`config.mk`:
```
export PLATFORM = asap7
export DESIGN_NAME = ring_johnson_counter_flat
export DESIGN_NICKNAME = d
export VERILOG_FILES = /design/src/rtl/rjc_pkg.sv /design/src/rtl/ring_johnson_counter_if.sv /design/src/rtl/rjc_stage.sv /design/src/rtl/ring_johnson_counter.sv /design/src/flat_wrapper.sv
export SDC_FILE = /design/constraint.sdc
export NUM_CORES = 1
export LEC_CHECK = 0
export BUFFER_PORTS_ARGS = -buffer_cell BUFx2_ASAP7_75t_R
export CAP_MARGIN = 40
export CORE_AREA = 0.8 0.8 4.9 5.1
export CORNER = WC
export CTS_CLUSTER_SIZE = 16
export DETAILED_ROUTE_END_ITERATION = 8
export DIE_AREA = 0 0 5.7 5.9
export GPL_ROUTABILITY_DRIVEN = 0
export HOLD_SLACK_MARGIN = 5.0
export PLACE_DENSITY = 0.75
export SYNTH_ARGS = -nofsm -noshare
export SYNTH_HDL_FRONTEND = slang
export SYNTH_HIERARCHICAL = 1
export SYNTH_MINIMUM_KEEP_SIZE = 0
export SYNTH_SLANG_ARGS = --single-unit
```
`constraint.sdc`:
```
# times in ps, capacitances in fF
create_clock -name clk -period 445 [get_ports clk]
set_clock_uncertainty 15 [all_clocks]
set_input_delay 22.25 -clock clk [delete_from_list [all_inputs] [get_ports clk]]
set_output_delay 22.25 -clock clk [all_outputs]
set_load 5 [all_outputs]
```
`src/rtl/rjc_pkg.sv`:
```
// Shared constants and HOME helper for the ring/Johnson counter.
// Optional build macro: RJC_SELFCORRECT_EN.
package rjc_pkg;

    localparam logic MODE_RING    = 1'b0;
    localparam logic MODE_JOHNSON = 1'b1;
    localparam logic DIR_LEFT     = 1'b0;
    localparam logic DIR_RIGHT    = 1'b1;
    localparam int   MAXW         = 64;

    function automatic logic [MAXW-1:0] home(
        input logic mode,
        input int   width
    );
        home = '0;
        if (mode == MODE_RING && width > 0)
            home[0] = 1'b1;
    endfunction

endpackage

```
`src/rtl/ring_johnson_counter_if.sv`:
```
// Control/status bundle of the ring/Johnson counter.
// Optional build macro: RJC_SELFCORRECT_EN.
interface ring_johnson_counter_if #(
    parameter int WIDTH = 4
);
    logic             en;
    logic             mode;
    logic             dir;
    logic             load;
    logic [WIDTH-1:0] load_val;
    logic [WIDTH-1:0] q;
    logic             wrap;
    logic             illegal;

    modport master (
        output en, mode, dir, load, load_val,
        input  q, wrap, illegal
    );

    modport slave (
        input  en, mode, dir, load, load_val,
        output q, wrap, illegal
    );
endinterface

```
`src/rtl/rjc_stage.sv`:
```
// One counter stage: D flop with sync reset value, load and enable.
// Optional build macro: RJC_SELFCORRECT_EN.
module rjc_stage (
    input  logic clk,
    input  logic reset,
    input  logic rst_val,
    input  logic load,
    input  logic load_val,
    input  logic en,
    input  logic d,
    output logic q
);
    always_ff @(posedge clk) begin
        if (reset)
            q <= rst_val;
        else if (load)
            q <= load_val;
        else if (en)
            q <= d;
    end
endmodule

```
`src/rtl/ring_johnson_counter.sv`:
```
// Ring / Johnson shift counter with wrap pulse.
// Build macro RJC_SELFCORRECT_EN adds illegal-state correction.
module ring_johnson_counter
    import rjc_pkg::*;
#(
    parameter int WIDTH = 4
) (
    input  logic clk,
    input  logic reset,
    ring_johnson_counter_if.slave bus
);
    logic [WIDTH-1:0] q;
    logic [WIDTH-1:0] home_v;
    logic [WIDTH-1:0] shifted;
    logic [WIDTH-1:0] d;
    logic             fb_l;
    logic             fb_r;
    logic             bad;
    logic             wrap_q;

    assign home_v = WIDTH'(home(bus.mode, WIDTH));

    always_comb begin
        fb_l = q[WIDTH-1];
        fb_r = q[0];
        if (bus.mode == MODE_JOHNSON) begin
            fb_l = ~q[WIDTH-1];
            fb_r = ~q[0];
        end
        if (bus.dir == DIR_RIGHT)
            shifted = {fb_r, q[WIDTH-1:1]};
        else
            shifted = {q[WIDTH-2:0], fb_l};
    end

`ifdef RJC_SELFCORRECT_EN
    logic [WIDTH-2:0] diff;
    logic             ring_ok;
    logic             john_ok;
    logic             ill_q;

    assign diff    = q[WIDTH-2:0] ^ q[WIDTH-1:1];
    assign ring_ok = ($countones(q) == 1);
    assign john_ok = ($countones(diff) <= 1);
    assign bad     = (bus.mode == MODE_JOHNSON)
                   ? !john_ok : !ring_ok;

    always_ff @(posedge clk) begin
        if (reset || bus.load || !bus.en)
            ill_q <= 1'b0;
        else
            ill_q <= bad;
    end

    assign bus.illegal = ill_q;
`else
    assign bad         = 1'b0;
    assign bus.illegal = 1'b0;
`endif

    assign d = bad ? home_v : shifted;

    for (genvar i = 0; i < WIDTH; i++) begin : g_stage
        rjc_stage u_stage (
            .clk      (clk),
            .reset    (reset),
            .rst_val  (home_v[i]),
            .load     (bus.load),
            .load_val (bus.load_val[i]),
            .en       (bus.en),
            .d        (d[i]),
            .q        (q[i])
        );
    end

    // Pulse describes the q being written on the same edge.
    always_ff @(posedge clk) begin
        if (reset || bus.load || !bus.en)
            wrap_q <= 1'b0;
        else
            wrap_q <= !bad && (shifted == home_v);
    end

    assign bus.q    = q;
    assign bus.wrap = wrap_q;
endmodule

```
`src/flat_wrapper.sv`:
```
// flat-port wrapper written by rule: the top's interface ports become plain ports
module ring_johnson_counter_flat import rjc_pkg::*;
#(
    parameter int WIDTH = 4
)
  (clk, reset, bus_en, bus_mode, bus_dir, bus_load, bus_load_val, bus_q, bus_wrap, bus_illegal);
  ring_johnson_counter_if #(.WIDTH(WIDTH)) bus_i ();
  input  logic clk;
  input  logic reset;
  input wire logic [$bits(bus_i.en)-1:0] bus_en;
  input wire logic [$bits(bus_i.mode)-1:0] bus_mode;
  input wire logic [$bits(bus_i.dir)-1:0] bus_dir;
  input wire logic [$bits(bus_i.load)-1:0] bus_load;
  input wire logic [$bits(bus_i.load_val)-1:0] bus_load_val;
  output wire logic [$bits(bus_i.q)-1:0] bus_q;
  output wire logic [$bits(bus_i.wrap)-1:0] bus_wrap;
  output wire logic [$bits(bus_i.illegal)-1:0] bus_illegal;
  assign bus_i.en = bus_en;
  assign bus_i.mode = bus_mode;
  assign bus_i.dir = bus_dir;
  assign bus_i.load = bus_load;
  assign bus_i.load_val = bus_load_val;
  assign bus_q = bus_i.q;
  assign bus_wrap = bus_i.wrap;
  assign bus_illegal = bus_i.illegal;
  ring_johnson_counter #(.WIDTH(WIDTH)) u_core (.clk(clk), .reset(reset), .bus(bus_i));
endmodule
```
`asap7_excerpts/config.mk`:
```
# Some lines of asap7/config.mk
# The design's config.mk overrides what is set with ?=.
export DONT_USE_CELLS          = *x1p*_ASAP7* *xp*_ASAP7*
export DONT_USE_CELLS          += SDF* ICG*
export IO_PLACER_H             ?= M4
export IO_PLACER_V             ?= M5
export MIN_ROUTING_LAYER       ?= M2
export MIN_CLK_ROUTING_LAYER   ?= M4
export MAX_ROUTING_LAYER       ?= M7
```
`asap7_excerpts/tech.lef`:
```
# Some lines of asap7/lef/asap7_tech_1x_201209.lef
LAYER M2
  TYPE ROUTING ;
  DIRECTION HORIZONTAL ;
  WIDTH 0.018 ;
  PITCH 0.045 0.036 ;
END M2
LAYER M3
  TYPE ROUTING ;
  DIRECTION VERTICAL ;
  PITCH 0.036 ;
  WIDTH 0.018 ;
END M3
LAYER M4
  TYPE ROUTING ;
  DIRECTION HORIZONTAL ;
  PITCH 0.048 ;
  WIDTH 0.024 ;
END M4
LAYER M5
  TYPE ROUTING ;
  DIRECTION VERTICAL ;
  PITCH 0.048 ;
  WIDTH 0.024 ;
END M5
LAYER M6
  TYPE ROUTING ;
  DIRECTION HORIZONTAL ;
  PITCH 0.064 ;
  WIDTH 0.032 ;
END M6
LAYER M7
  TYPE ROUTING ;
  DIRECTION VERTICAL ;
  PITCH 0.064 ;
  WIDTH 0.032 ;
  TYPE ROUTING ;
  DIRECTION VERTICAL ;
END M7
# Some lines of asap7/lef/asap7sc7p5t_28_R_1x_220121a.lef
SITE asap7sc7p5t
  CLASS CORE ;
  SIZE 0.054 BY 0.270 ;
END asap7sc7p5t
```
`asap7_excerpts/setRC.tcl`:
```
# Some lines of asap7/setRC.tcl
# kohm/um and fF/um, for estimates until the routed wires are extracted.
set_layer_rc -layer M2 -resistance 4.62311E-02 -capacitance 1.84542E-01
set_layer_rc -layer M3 -resistance 3.63251E-02 -capacitance 1.53955E-01
set_layer_rc -layer M4 -resistance 2.03083E-02 -capacitance 1.89434E-01
set_layer_rc -layer M5 -resistance 1.93005E-02 -capacitance 1.71593E-01
set_layer_rc -layer M6 -resistance 1.18619E-02 -capacitance 1.76146E-01
set_layer_rc -layer M7 -resistance 1.25311E-02 -capacitance 1.47030E-01
set_wire_rc -signal -resistance 3.23151E-02 -capacitance 1.73323E-01
set_wire_rc -clock -resistance 5.13971E-02 -capacitance 1.44549E-01
```
`asap7_excerpts/cells.lib`:
```
/* An excerpt, not the whole library; the values are those that the flow read. It holds, for a
   selection of cell families, the type with the most instances after synthesis of run 1. Some cells
   of the worst setup path after synthesis of run 1 are included. Some of that path's arcs have
   their delay table, with only the index points near the path's slews and loads. Where several
   tables fit an arc's edges, the slowest sets its delay; tables that set no delay on this path are
   left out. Further tables are examples, with their first few index points only. All files have the
   units and conditions of the first. Everything else is left out. */
/* asap7/lib/NLDM/asap7sc7p5t_AO_RVT_SS_nldm_211120.lib.gz */
library (asap7sc7p5t_AO_RVT_SS_nldm_211120) {
  delay_model : table_lookup;
  capacitive_load_unit (1,ff);
  leakage_power_unit : "1pW";
  time_unit : "1ps";
  voltage_unit : "1V";
  input_threshold_pct_fall : 50;
  input_threshold_pct_rise : 50;
  nom_temperature : 100;
  nom_voltage : 0.63;
  output_threshold_pct_fall : 50;
  output_threshold_pct_rise : 50;
  slew_lower_threshold_pct_fall : 10;
  slew_lower_threshold_pct_rise : 10;
  slew_upper_threshold_pct_fall : 90;
  slew_upper_threshold_pct_rise : 90;
  operating_conditions (PVT_0P63V_100C) {
    process : 1;
    temperature : 100;
    voltage : 0.63;
  }
  lu_table_template (delay_template_7x7_x1) {
    variable_1 : input_net_transition;
    variable_2 : total_output_net_capacitance;
  }
  cell (AO21x1_ASAP7_75t_R) {
    area : 0.08748;
    pin (Y) {
      direction : output;
      function : "(A1 * A2) + (B)";
      max_capacitance : 46.08;
      timing () {
        related_pin : "B";
        timing_sense : positive_unate;
        timing_type : combinational;
        when : "(!A1 * A2)";
        cell_fall (delay_template_7x7_x1) {
          index_1 ("5, 10, 20, 40");
          index_2 ("0.72, 1.44");
          values ( \
            "31.2939, 35.9284", \
            "32.5565, 37.1781", \
            "34.9007, 39.5338", \
            "39.6074, 44.2429" \
          );
        }
      }
    }
    pin (A1) {
      direction : input;
      capacitance : 0.514506;
    }
    pin (A2) {
      direction : input;
      capacitance : 0.528252;
    }
    pin (B) {
      direction : input;
      capacitance : 0.529141;
    }
  }
}
/* asap7/lib/NLDM/asap7sc7p5t_INVBUF_RVT_SS_nldm_220122.lib.gz */
library (asap7sc7p5t_INVBUF_RVT_SS_nldm_211120) {
  lu_table_template (delay_template_7x7_x1) {
    variable_1 : input_net_transition;
    variable_2 : total_output_net_capacitance;
  }
  cell (INVx1_ASAP7_75t_R) {
    area : 0.04374;
    leakage_power () {
      value : 707.158;
    }
    pin (Y) {
      direction : output;
      function : "!A";
      max_capacitance : 46.08;
      timing () {
        related_pin : "A";
        timing_sense : negative_unate;
        timing_type : combinational;
        cell_rise (delay_template_7x7_x1) {
          index_1 ("20, 40, 80");
          index_2 ("5.76, 11.52, 23.04");
          values ( \
            "47.7034, 84.4857, 158.116", \
            "55.3468, 92.0173, 165.379", \
            "70.5385, 107.323, 180.453" \
          );
        }
      }
    }
    pin (A) {
      direction : input;
      capacitance : 0.578766;
    }
  }
}
/* asap7/lib/NLDM/asap7sc7p5t_SEQ_RVT_SS_nldm_220123.lib */
library (asap7sc7p5t_SEQ_RVT_SS_nldm_220123) {
  lu_table_template (delay_template_7x7) {
    variable_1 : input_net_transition;
    variable_2 : total_output_net_capacitance;
  }
  power_lut_template (passive_power_template_7x1) {
    variable_1 : input_transition_time;
  }
  cell (DFFHQNx1_ASAP7_75t_R) {
    area : 0.2916;
    leakage_power () {
      value : 3148.24;
    }
    pin (QN) {
      direction : output;
      function : "IQN";
      max_capacitance : 46.08;
      timing () {
        related_pin : "CLK";
        timing_sense : non_unate;
        timing_type : rising_edge;
        cell_fall (delay_template_7x7) {
          index_1 ("5, 10");
          index_2 ("1.44, 2.88");
          values ( \
            "77.2515, 90.3294", \
            "79.0601, 92.1511" \
          );
        }
      }
    }
    pin (CLK) {
      direction : input;
      capacitance : 0.446638;
      internal_power () {
        when : "(!D * !QN)";
        fall_power (passive_power_template_7x1) {
          index_1 ("5, 10");
          values ( \
            "0.451302, 0.449199" \
          );
        }
      }
    }
    pin (D) {
      direction : input;
      capacitance : 0.524726;
    }
    ff (IQN,IQNN) {
      clocked_on : "CLK";
      next_state : "!D";
    }
  }
}
/* asap7/lib/NLDM/asap7sc7p5t_SIMPLE_RVT_SS_nldm_211120.lib.gz */
library (asap7sc7p5t_SIMPLE_RVT_SS_nldm_211120) {
  lu_table_template (delay_template_7x7_x1) {
    variable_1 : input_net_transition;
    variable_2 : total_output_net_capacitance;
  }
  power_lut_template (power_template_7x7_x1) {
    variable_1 : input_transition_time;
    variable_2 : total_output_net_capacitance;
  }
  cell (AND2x2_ASAP7_75t_R) {
    area : 0.08748;
    pin (Y) {
      direction : output;
      function : "(A * B)";
      max_capacitance : 92.16;
      timing () {
        related_pin : "B";
        timing_sense : positive_unate;
        timing_type : combinational;
        cell_fall (delay_template_7x7_x1) {
          index_1 ("10, 20");
          index_2 ("1.44, 2.88");
          values ( \
            "30.1334, 34.8366", \
            "33.7086, 38.4094" \
          );
        }
      }
    }
    pin (A) {
      direction : input;
      capacitance : 0.447496;
    }
    pin (B) {
      direction : input;
      capacitance : 0.490388;
    }
  }
  cell (AND2x4_ASAP7_75t_R) {
    area : 0.1458;
    leakage_power () {
      value : 4516.92;
    }
    pin (Y) {
      direction : output;
      function : "(A * B)";
      max_capacitance : 184.32;
      internal_power () {
        related_pin : "B";
        rise_power (power_template_7x7_x1) {
          index_1 ("5, 10");
          index_2 ("2.88, 5.76, 11.52");
          values ( \
            "0.264799, 0.27618, 0.286419", \
            "0.260932, 0.271949, 0.282344" \
          );
        }
      }
    }
    pin (A) {
      direction : input;
      capacitance : 0.952813;
    }
    pin (B) {
      direction : input;
      capacitance : 0.914873;
    }
  }
  cell (NOR2x1_ASAP7_75t_R) {
    area : 0.08748;
    leakage_power () {
      value : 1352.53;
    }
    pin (Y) {
      direction : output;
      function : "(!A * !B)";
      max_capacitance : 46.08;
    }
    pin (A) {
      direction : input;
      capacitance : 0.940205;
    }
    pin (B) {
      direction : input;
      capacitance : 0.955654;
    }
  }
  cell (OR3x1_ASAP7_75t_R) {
    area : 0.08748;
    leakage_power () {
      value : 1201.74;
    }
    pin (Y) {
      direction : output;
      function : "(A) + (B) + (C)";
      max_capacitance : 46.08;
      timing () {
        related_pin : "C";
        timing_sense : positive_unate;
        timing_type : combinational;
        cell_fall (delay_template_7x7_x1) {
          index_1 ("5, 10, 20");
          index_2 ("0.72, 1.44");
          values ( \
            "43.1336, 48.6578", \
            "44.2832, 49.8127", \
            "46.2898, 51.8108" \
          );
        }
      }
    }
    pin (A) {
      direction : input;
      capacitance : 0.549179;
    }
    pin (B) {
      direction : input;
      capacitance : 0.510903;
    }
    pin (C) {
      direction : input;
      capacitance : 0.511424;
    }
  }
  cell (XOR2x2_ASAP7_75t_R) {
    area : 0.16038;
    pin (Y) {
      direction : output;
      function : "(A * !B) + (!A * B)";
      max_capacitance : 92.16;
      timing () {
        related_pin : "B";
        timing_sense : negative_unate;
        timing_type : combinational;
        when : "A";
        cell_fall (delay_template_7x7_x1) {
          index_1 ("40, 80, 160");
          index_2 ("1.44, 2.88");
          values ( \
            "47.7712, 52.3028", \
            "54.2349, 58.7731", \
            "63.1354, 67.7019" \
          );
        }
      }
    }
    pin (A) {
      direction : input;
      capacitance : 0.847255;
    }
    pin (B) {
      direction : input;
      capacitance : 0.901156;
    }
  }
}
```
# After elaboration in Yosys (flattened, before gate mapping)
# Cells that the tools add are included.
# Widths: inputs -> output; s select.
[word_totals]
in_bits = 10
elab_cells = 26
register_bits = 5
[op_classes]
n_mux = 13
n_eq_ne = 1
n_reduce_logical = 5
n_bitwise = 2
[op_table]
columns = ["operator", "count"]
rows = [
  ["$mux 1", 12],
  ["$eq 4x1->1", 1],
  ["$mux 4", 1],
  ["$reduce_bool 3->1", 1],
  ["$logic_or 1x1->1", 2],
  ["$not 1->1", 2],
  ["$reduce_bool 2->1", 1],
  ["$logic_not 1->1", 1],
]

# Longest topological paths before layout
# Gate-level depths: netlist of run 1.
[logic_depth]
word_depth = 6
ltp_mapped = 8

# Cells and area by module
# Netlist of run 1, hierarchy kept.
[modules_own_cells]
columns = ["module", "n_inst", "area_each_um2", "cells_each"]
rows = [
  ["rjc_stage", 4, 0.962, 8],
  ["ring_johnson_counter", 1, 2.391, 24],
]

# Worst setup path after synthesis of run 1
# Ideal clock, no wire load.
[synth_path]
kind = "register to register"
from = "register u_core.g_stage[0].u_stage.q"
to = "register u_core.g_stage[3].u_stage.q"
path_buffers = 1
setup_time_ps = 9.3
slack_ps = 28.9
t_required_ps = 420.7
arrival_ps = 391.8
path_stages_with_launch = 9
path_cell_list = "DFFHQNx1 -> INVx1 -> XOR2x2 -> AND2x2 -> AO21x1 -> BUFx3 -> AND2x4 -> OR3x1 -> AO22x2"
[synth_via]
elab_chain_len = 5
[synth_lines]
columns = ["item", "line", "text"]
rows = [
  ["start: declaration", "rjc_stage.sv:11", "output logic q"],
  ["start signal: assignment", "rjc_stage.sv:15", "q <= rst_val;"],
  ["start signal: assignment", "rjc_stage.sv:17", "q <= load_val;"],
  ["$not 1->1", "ring_johnson_counter.sv:28", "fb_r = ~q[0];"],
  ["$mux 1 (*)", "ring_johnson_counter.sv:26", "if (bus.mode == MODE_JOHNSON) begin"],
  ["$mux 4 (*)", "ring_johnson_counter.sv:30", "if (bus.dir == DIR_RIGHT)"],
  ["net u_core.d[3]", "ring_johnson_counter.sv:15", "logic [WIDTH-1:0] d;"],
  ["$mux 1 (*)", "rjc_stage.sv:18", "else if (en)"],
  ["$mux 1 (*)", "rjc_stage.sv:16", "else if (load)"],
  ["end signal: assignment", "rjc_stage.sv:15", ""],
  ["end signal: assignment", "rjc_stage.sv:17", ""],
  ["end: declaration", "rjc_stage.sv:11", ""],
]
# Mark *: on every way through the listed nets, which the timed path passes. The rest lies on a longest branch. The select of a mux whose other input is x is not followed.
# A chain may end at the register's enable or synchronous reset.

# Worst setup path in the final report of run 1
[layout_path]
from = "register u_core.g_stage[0].u_stage.q"
to = "register u_core.g_stage[3].u_stage.q"
[layout_via]
elab_chain_len = 5
[layout_lines]
columns = ["item", "line"]
rows = [
  ["$not 1->1", "ring_johnson_counter.sv:28"],
  ["$mux 1 (*)", "ring_johnson_counter.sv:26"],
  ["$mux 4 (*)", "ring_johnson_counter.sv:30"],
  ["$mux 1 (*)", "rjc_stage.sv:18"],
  ["$mux 1 (*)", "rjc_stage.sv:16"],
]
# Mark *: on every way between the ends. The rest lies on a longest branch, timed or not. The select of a mux whose other input is x is not followed.

# Use of the excerpt's cells after synthesis of run 1
[synth_cells_by_type]
columns = ["cell_type", "count", "total_area_um2"]
rows = [
  ["INVx1", 12, 0.525],
  ["DFFHQNx1", 5, 1.458],
  ["NOR2x1", 5, 0.437],
  ["OR3x1", 5, 0.437],
  ["AND2x4", 4, 0.583],
  ["AND2x2", 4, 0.350],
  ["AO21x1", 3, 0.262],
  ["XOR2x2", 2, 0.321],
  ["other types (9)", 16, 1.866],
  ["all cells", 56, 6.240],
]

# Cell delays on the worst setup path before layout of run 1
# Ideal clock, no wire load.
[synth_launch]
kind = "register to register"
launch_clock_arrival_ps = 0.0
[synth_arcs]
columns = ["cell_type", "arc", "edges", "in_slew_ps", "fanout", "output_load_fF", "cell_delay_ps", "t_out_ps"]
rows = [
  ["DFFHQNx1", "CLK->QN", "rise->fall", 0.0, 2, 1.52, 76.2, 76.2],
  ["INVx1", "A->Y", "fall->rise", 40.9, 3, 6.42, 59.9, 136.0],
  ["XOR2x2", "B->Y", "rise->fall", 96.2, 1, 0.49, 53.0, 189.1],
  ["AND2x2", "B->Y", "fall->fall", 15.2, 1, 0.53, 29.0, 218.1],
  ["AO21x1", "B->Y", "fall->fall", 11.2, 1, 0.59, 32.0, 250.1],
  ["BUFx3", "A->Y", "fall->fall", 15.4, 2, 2.74, 31.5, 281.5],
  ["AND2x4", "A->Y", "fall->fall", 16.9, 1, 0.51, 28.9, 310.4],
  ["OR3x1", "C->Y", "fall->fall", 9.4, 1, 0.50, 42.4, 352.8],
  ["AO22x2", "B1->Y", "fall->fall", 16.7, 1, 0.52, 39.0, 391.8],
]
[synth_capture]
arrival_ps = 391.8
t_required_ps = 420.7
slack_ps = 28.9

==> key figures, run 1 <==
CTS
  – Clock Path Buffers: 2
  – Htree depth: 1
  – Worst-path clk slew: 19 ps
  – Num Clock Sinks: 5
  – CTS tree: built
  – Total CTS buffers: 3
  – Setup bufs post-CTS: 0
  – Resized Gates After CTS: 0
  – Clk Latency, worst-skew pair: 52 ps
  – Cts hold-fix bufs: 0
  – Root Buffer: BUFx2

Floorplanning
  – Io pins: 16
  – Initial core utilization: 0.380
  – Core ar.: 16.4 um2
  – Die height: between 5 and 6 um
  – Rows: 15
  – Die Footprint: 33.6 um2
  – Die extent in x: about 5.7 um

Yosys
  – Synth area leader: DFFHQNx1
  – Combinational family with the most area after synthesis: simple AND/OR/NAND/NOR gates
  – Adder-cell share of the synthesized area: 0
  – Syn Inst Count: 56
  – Sequential area share after synthesis: 0.234
  – Ys Warns: 37
  – Synth top area cells: DFFHQNx1, AND2x4, AO22x2, INVx1, AOI21x1
  – Compound-Gate Fraction of Synth Area: 0.243
  – XOR/XNOR share of the synthesized area: 0.0771
  – Prevailing post-synth register cell: DFFHQNx1
  – #FFs+latches synth: 5
  – Synthesized area per cell: 0.111 um2
  – List of most frequent post-synthesis cells: INVx1, DFFHQNx1, NOR2x1, OR3x1
  – FFs w/ async S/R, synth: 0
  – Yosys top cell area share: 0.234
  – Synth cell types: 17
  – Simple-Gate Fraction of Synth Area: 0.329
  – Cell area after synthesis: between 6 and 7 um2
  – Most frequent cell after synthesis: INVx1

STA
  – Slew HR: 0.767
  – Hold WS: a little under 9 ps
  – Final setup viols: 0
  – Final Max Tran Viols: 0
  – Final period util: 0.852
  – Post-layout min period: between 300 and 400 ps
  – Worst Tran Pin Value: 74.7 ps
  – Total negative slack: 0 ps
  – F_max: ~2600 MHz
  – RSZ-0062 raised after global routing: no
  – Final setup margin: approximately 66 ps
  – Final hold violations: 0

Route
  – Max layer used: M5
  – WL per Instance: 1.02 um
  – Antenna-violating nets left: 0
  – Vias: 487
  – DRT Pass-1 Iters: 2
  – DR WL M4: 12 um
  – WL M3: ~51 um
  – DRC Markers: 0
  – Iteration-0 DRC Markers: 16
  – DR vias/cell: 4.64
  – Final wirelength: 107 um
  – M2 wire length: 41 um

Placement
  – Detailed Place HPWL: 87.6 um
  – Placed cells: 101
  – IO buf count: 14
  – Setup WS pre-CTS: 68.1 ps

Job
  – Maxcap violations: 0

Setup path
  – Required time worst endpoint: about 480 ps
  – Crit end category: flop
  – CP arrival: 411 ps
  – Reg2Reg Setup Slack: 66 ps
  – Worst Path Max Fanout: 3
  – Startpoint types: flop
  – Critical path type: flop to flop

Finish
  – Share of cells above drive strength 1: 0.480
  – Nets: 86
  – Final non-filler cell total: 105
  – Area Growth Syn to Fin: 34.6%
  – Number of diodes: 0

GRT
  – GR Overflow Total: 0
  – Vias in the first global route: 470
  – Total GRT Usage: 0.0437
  – First-pass GRT wire length: between 150 and 200 um
  – Largest net degree at the start of global routing: 10

Power
  – VDD IR max: 1290 uV
  – Pwr per Cell Area: 4520 nW/um2
  – Leakage power total: 88.3 nW

Outcome
  – Status: finished, final reports clean

Worst hold path
  – Min-delay worst type: input pin to flop
-- layer usage --
| metal | global-route usage | up-vias |
|---|---|---|
| M6 | 0 | 0 |
| M5 | 0.00657 | 0 |
| M3 | 0.0917 | 27 |
| M7 | 0 | - |
| M4 | 0.0419 | 8 |
| M1 | - | 210 |
| M2 | 0.0733 | 242 |
-- worst max-delay path: stages, from the launching register on --
cell and delay [ps]:
DFFHQNx1 84, INVx1 32, XOR2x2 45, AND2x2 29, AO21x1 46, AND2x4 37, OR3x1 44, AO22x2 40
-- report_power, final --
group	internal [mW]	total, mW	switching (mW)
Combinational	0.00738	0.0146	0.00716
Clock	0.00700	0.0113	0.00428
Sequential	0.0115	0.0120	0.000550
Total	0.0258	0.0379	0.0120
-- cells by family after synthesis --
logic type | after synthesis
other | 1
XOR/XNOR | 3
AO/OA/AOI/OAI | 13
AND/OR/NAND/NOR | 20
flip-flops | 5
buffers and inverters | 14
-- cells in the final DEF, fill, tap and decap left out, drive strengths merged --
cell type / count
BUF: 18
INV: 12
AND2: 8
NOR2: 6
OR3: 5
DFFHQN: 5
AO21: 5
TIELO: 4
AOI21: 4
AO22: 4
XOR2: 2
XNOR2: 1
OR4: 1
-- worst paths after layout --
| path | startpoint | to | depth (start not counted) |
|---|---|---|---|
| worst max register to register | u_core/g_stage[0].u_stage/q | u_core/g_stage[3].u_stage/q | 7 |
| worst min register to register | u_core/g_stage[2].u_stage/q | u_core/bus.wrap | 3 |
| worst max-delay path | u_core/g_stage[0].u_stage/q | u_core/g_stage[3].u_stage/q | 7 |
| worst min-delay path | bus_mode | u_core/g_stage[0].u_stage/q | 3 |
-- registers in the layout, indices dropped and copies added (netlist names) --
register and cells:
u_core/bus.wrap 1, u_core/g_stage.u_stage/q 4
-- metrics by stage --
| stage | power, mW | utilization | area [um2] |
|---|---|---|---|
| floorplan | 0.0236 | - | 6.37 |
| global placement | 0.0268 | 0.494 | 8.11 |
| detailed placement | 0.0269 | 0.494 | 8.11 |
| CTS | 0.0383 | 0.512 | 8.40 |
| global route | 0.0397 | 0.512 | 8.40 |
| finish | 0.0379 | 0.512 | 8.40 |
-- layout make-up --
cell class | instances | area, um2
Multi-Input combinational cell | 36 | 4.05
Inverter | 12 | 0.525
Tie cell | 4 | 0.175
Tap cell | 30 | 0.875
Clock buffer | 4 | 0.292
Sequential cell | 5 | 1.46
Fill cell | 110 | 8.00
Timing Repair Buffer | 14 | 1.02
(Power assumes the default switching activity.)
==> inputs of run 2 (changes only) <==
Settings changed: CORE_AREA 0.8 0.8 4.9 5.1 to 1 1 5.1 5.3, DIE_AREA 0 0 5.7 5.9 to 0 0 6.1 6.3.
==> key figures, run 2 (same netlist as run 1, synthesis figures left out) <==
Floorplanning
  – Io pins: 16 (unchanged)
  – Rows: 15 (unchanged)
  – Initial core utilization: 0.380 (unchanged)
  – Core ar.: 16.4 um2 (unchanged)
  – Die extent in x: 6.10 um (+7.0%)
  – Die height: 6.30 um (+6.8%)
  – Die Footprint: 38.4 um2 (+14%)

Route
  – Final wirelength: 101 um (-5.6%)
  – WL per Instance: 0.962 um (-5.6%)
  – DR vias/cell: 4.56 (-1.6%)
  – Iteration-0 DRC Markers: 8 (-8)
  – DRT Pass-1 Iters: 4 (+2)
  – DRC Markers: 0 (unchanged)
  – Antenna-violating nets left: 0 (unchanged)
  – Vias: 479 (-1.6%)

Finish
  – Commonest non-fill, non-tap cell in the layout: BUFx2
  – Multi-input logic area: 4.05 um2 (unchanged)
  – Most flops, register: u_core/g_stage.u_stage/q
  – Share of cells above drive strength 1: 0.480 (unchanged)
  – Nets: 86 (unchanged)
  – Reg area: 1.46 um2 (unchanged)
  – Fill cell count: 103 (-6.4%)
  – Post-route cell area: 8.40 um2 (unchanged)
  – Area Growth Syn to Fin: 34.6% (unchanged)
  – Final core utilization: 0.512 (unchanged)
  – Commonest cells after routing, fill and taps aside: BUFx2, INVx1, OR3x1, NOR2x1, DFFHQNx1
  – Largest register FFs: 4 (unchanged)
  – Number of diodes: 0 (unchanged)

STA
  – Final setup viols: 0 (unchanged)
  – Final Max Tran Viols: 0 (unchanged)
  – Slew HR: 0.769 (+0.00242)
  – Total negative slack: 0 ps (unchanged)
  – F_max: 2630 MHz (-0.29%)
  – Final hold violations: 0 (unchanged)
  – Worst Tran Pin Value: 73.9 ps (-0.774 ps)
  – RSZ-0062 raised after global routing: no
  – Final period util: 0.854 (+0.00251)
  – Post-layout min period: 380 ps (+1.12 ps)

GRT
  – Largest net degree at the start of global routing: 10 (unchanged)
  – First-pass GRT wire length: 174 um (-3.3%)
  – Vias in the first global route: 447 (-4.9%)
  – GR Overflow Total: 0 (unchanged)
  – Total GRT Usage: 0.0362 (-0.00756)

Placement
  – Placed inst area: 8.11 um2 (unchanged)
  – IO buf count: 14 (unchanged)
  – Detailed Place HPWL: 83.8 um (-4.3%)

Setup path
  – CP max-delay cell: DFFHQNx1
  – Startpoint types: flop
  – Slowest stage delay, CP: 85 ps (about the same)
  – Critical path type: flop to flop
  – Crit end category: flop
  – Cell family with most CP delay: simple AND/OR/NAND/NOR gates
  – Required time worst endpoint: 476 ps (about the same)
  – Reg2Reg Setup Slack: 65 ps (about the same)
  – Critical path buffers and inverters: 1 (unchanged)
  – Reg2Reg Depth: 7 (unchanged)
  – Critical-path cell list: INVx1, XOR2x2, AND2x2, AO21x1, AND2x4, OR3x1, AO22x2
  – Reg2reg end: u_core/g_stage[3].u_stage/q
  – Worst Path Max Fanout: 3 (unchanged)
  – Worst r2r src: u_core/g_stage[0].u_stage/q
  – CP arrival: 411 ps (about the same)

CTS
  – Root Buffer: BUFx2
  – Total CTS buffers: 3 (unchanged)
  – CTS tree: built
  – Clock Path Buffers: 2 (unchanged)
  – Clk Latency, worst-skew pair: 53 ps (about the same)
  – Worst-path clk slew: 23 ps (+4 ps)
  – Num Clock Sinks: 5 (unchanged)
  – Cts hold-fix bufs: 0 (unchanged)
  – Setup bufs post-CTS: 0 (unchanged)
  – Htree depth: 1 (unchanged)
  – Resized Gates After CTS: 0 (unchanged)

Worst hold path
  – Hold path endpoint: u_core/g_stage[0].u_stage/q
  – Min-delay worst type: input pin to flop
  – Hold Path Stages: 3 (unchanged)
  – HP Start: bus_mode

Power
  – Post-layout power: 0.0381 mW (+0.53%)
  – Leakage power total: 88.3 nW (unchanged)
  – VDD IR max: 1400 uV (+8.5%)
  – Pwr per Cell Area: 4540 nW/um2 (+0.53%)

Outcome
  – Status: finished, final reports clean

Job
  – Maxcap violations: 0 (unchanged)
[run 2: tightest hold or removal path: cells and delay by family]
kind / cells / cell delay (ps)
buffers and inverters: 2 / 41
AO/OA/AOI/OAI: 1 / 30
[run 2: worst max-delay path by stage]
stage                                              to  depth (start not counted)                         from
final                     u_core/g_stage[3].u_stage/q                          7  u_core/g_stage[0].u_stage/q
after global routing      u_core/g_stage[3].u_stage/q                          7  u_core/g_stage[0].u_stage/q
after CTS                 u_core/g_stage[3].u_stage/q                          7  u_core/g_stage[0].u_stage/q
after detailed placement  u_core/g_stage[3].u_stage/q                          7  u_core/g_stage[0].u_stage/q
after global placement    u_core/g_stage[3].u_stage/q                          7  u_core/g_stage[0].u_stage/q
after floorplan           u_core/g_stage[3].u_stage/q                          8  u_core/g_stage[0].u_stage/q
[run 2: cell type report]
class                   count  share of cell area
multi-input cells          36               0.483
flip-flops and latches      5               0.174
repair buffers             14               0.122
well taps                  30               0.104
inverters                  12              0.0625
clock buffers               4              0.0347
tie cells                   4              0.0208
[run 2: metrics by stage]
step | instances | setup WS [ps] | hold WS (ps)
finish | 105 | 64.8 | 5.88
detailed placement | 101 | 71.1 | 65.2
floorplan | 59 | 28.9 | 20.4
global route | 105 | 56.1 | 7.52
global placement | 101 | 70.9 | 64.8
CTS | 105 | 64.6 | 5.96
[run 2: power by group]
group          internal (mW)  leakage (nW)  switching [mW]
clock                0.00701          3.77         0.00458
sequential            0.0115          14.9        0.000563
combinational        0.00738          69.6         0.00705
[run 2: metal layers]
| metal | global-route usage | wire [um] |
|---|---|---|
| M7 | 0 | 0 |
| M6 | 0 | 0 |
| M5 | 0.0294 | 10 |
| M4 | 0.0115 | 10 |
| M3 | 0.0627 | 42 |
| M2 | 0.0759 | 37 |
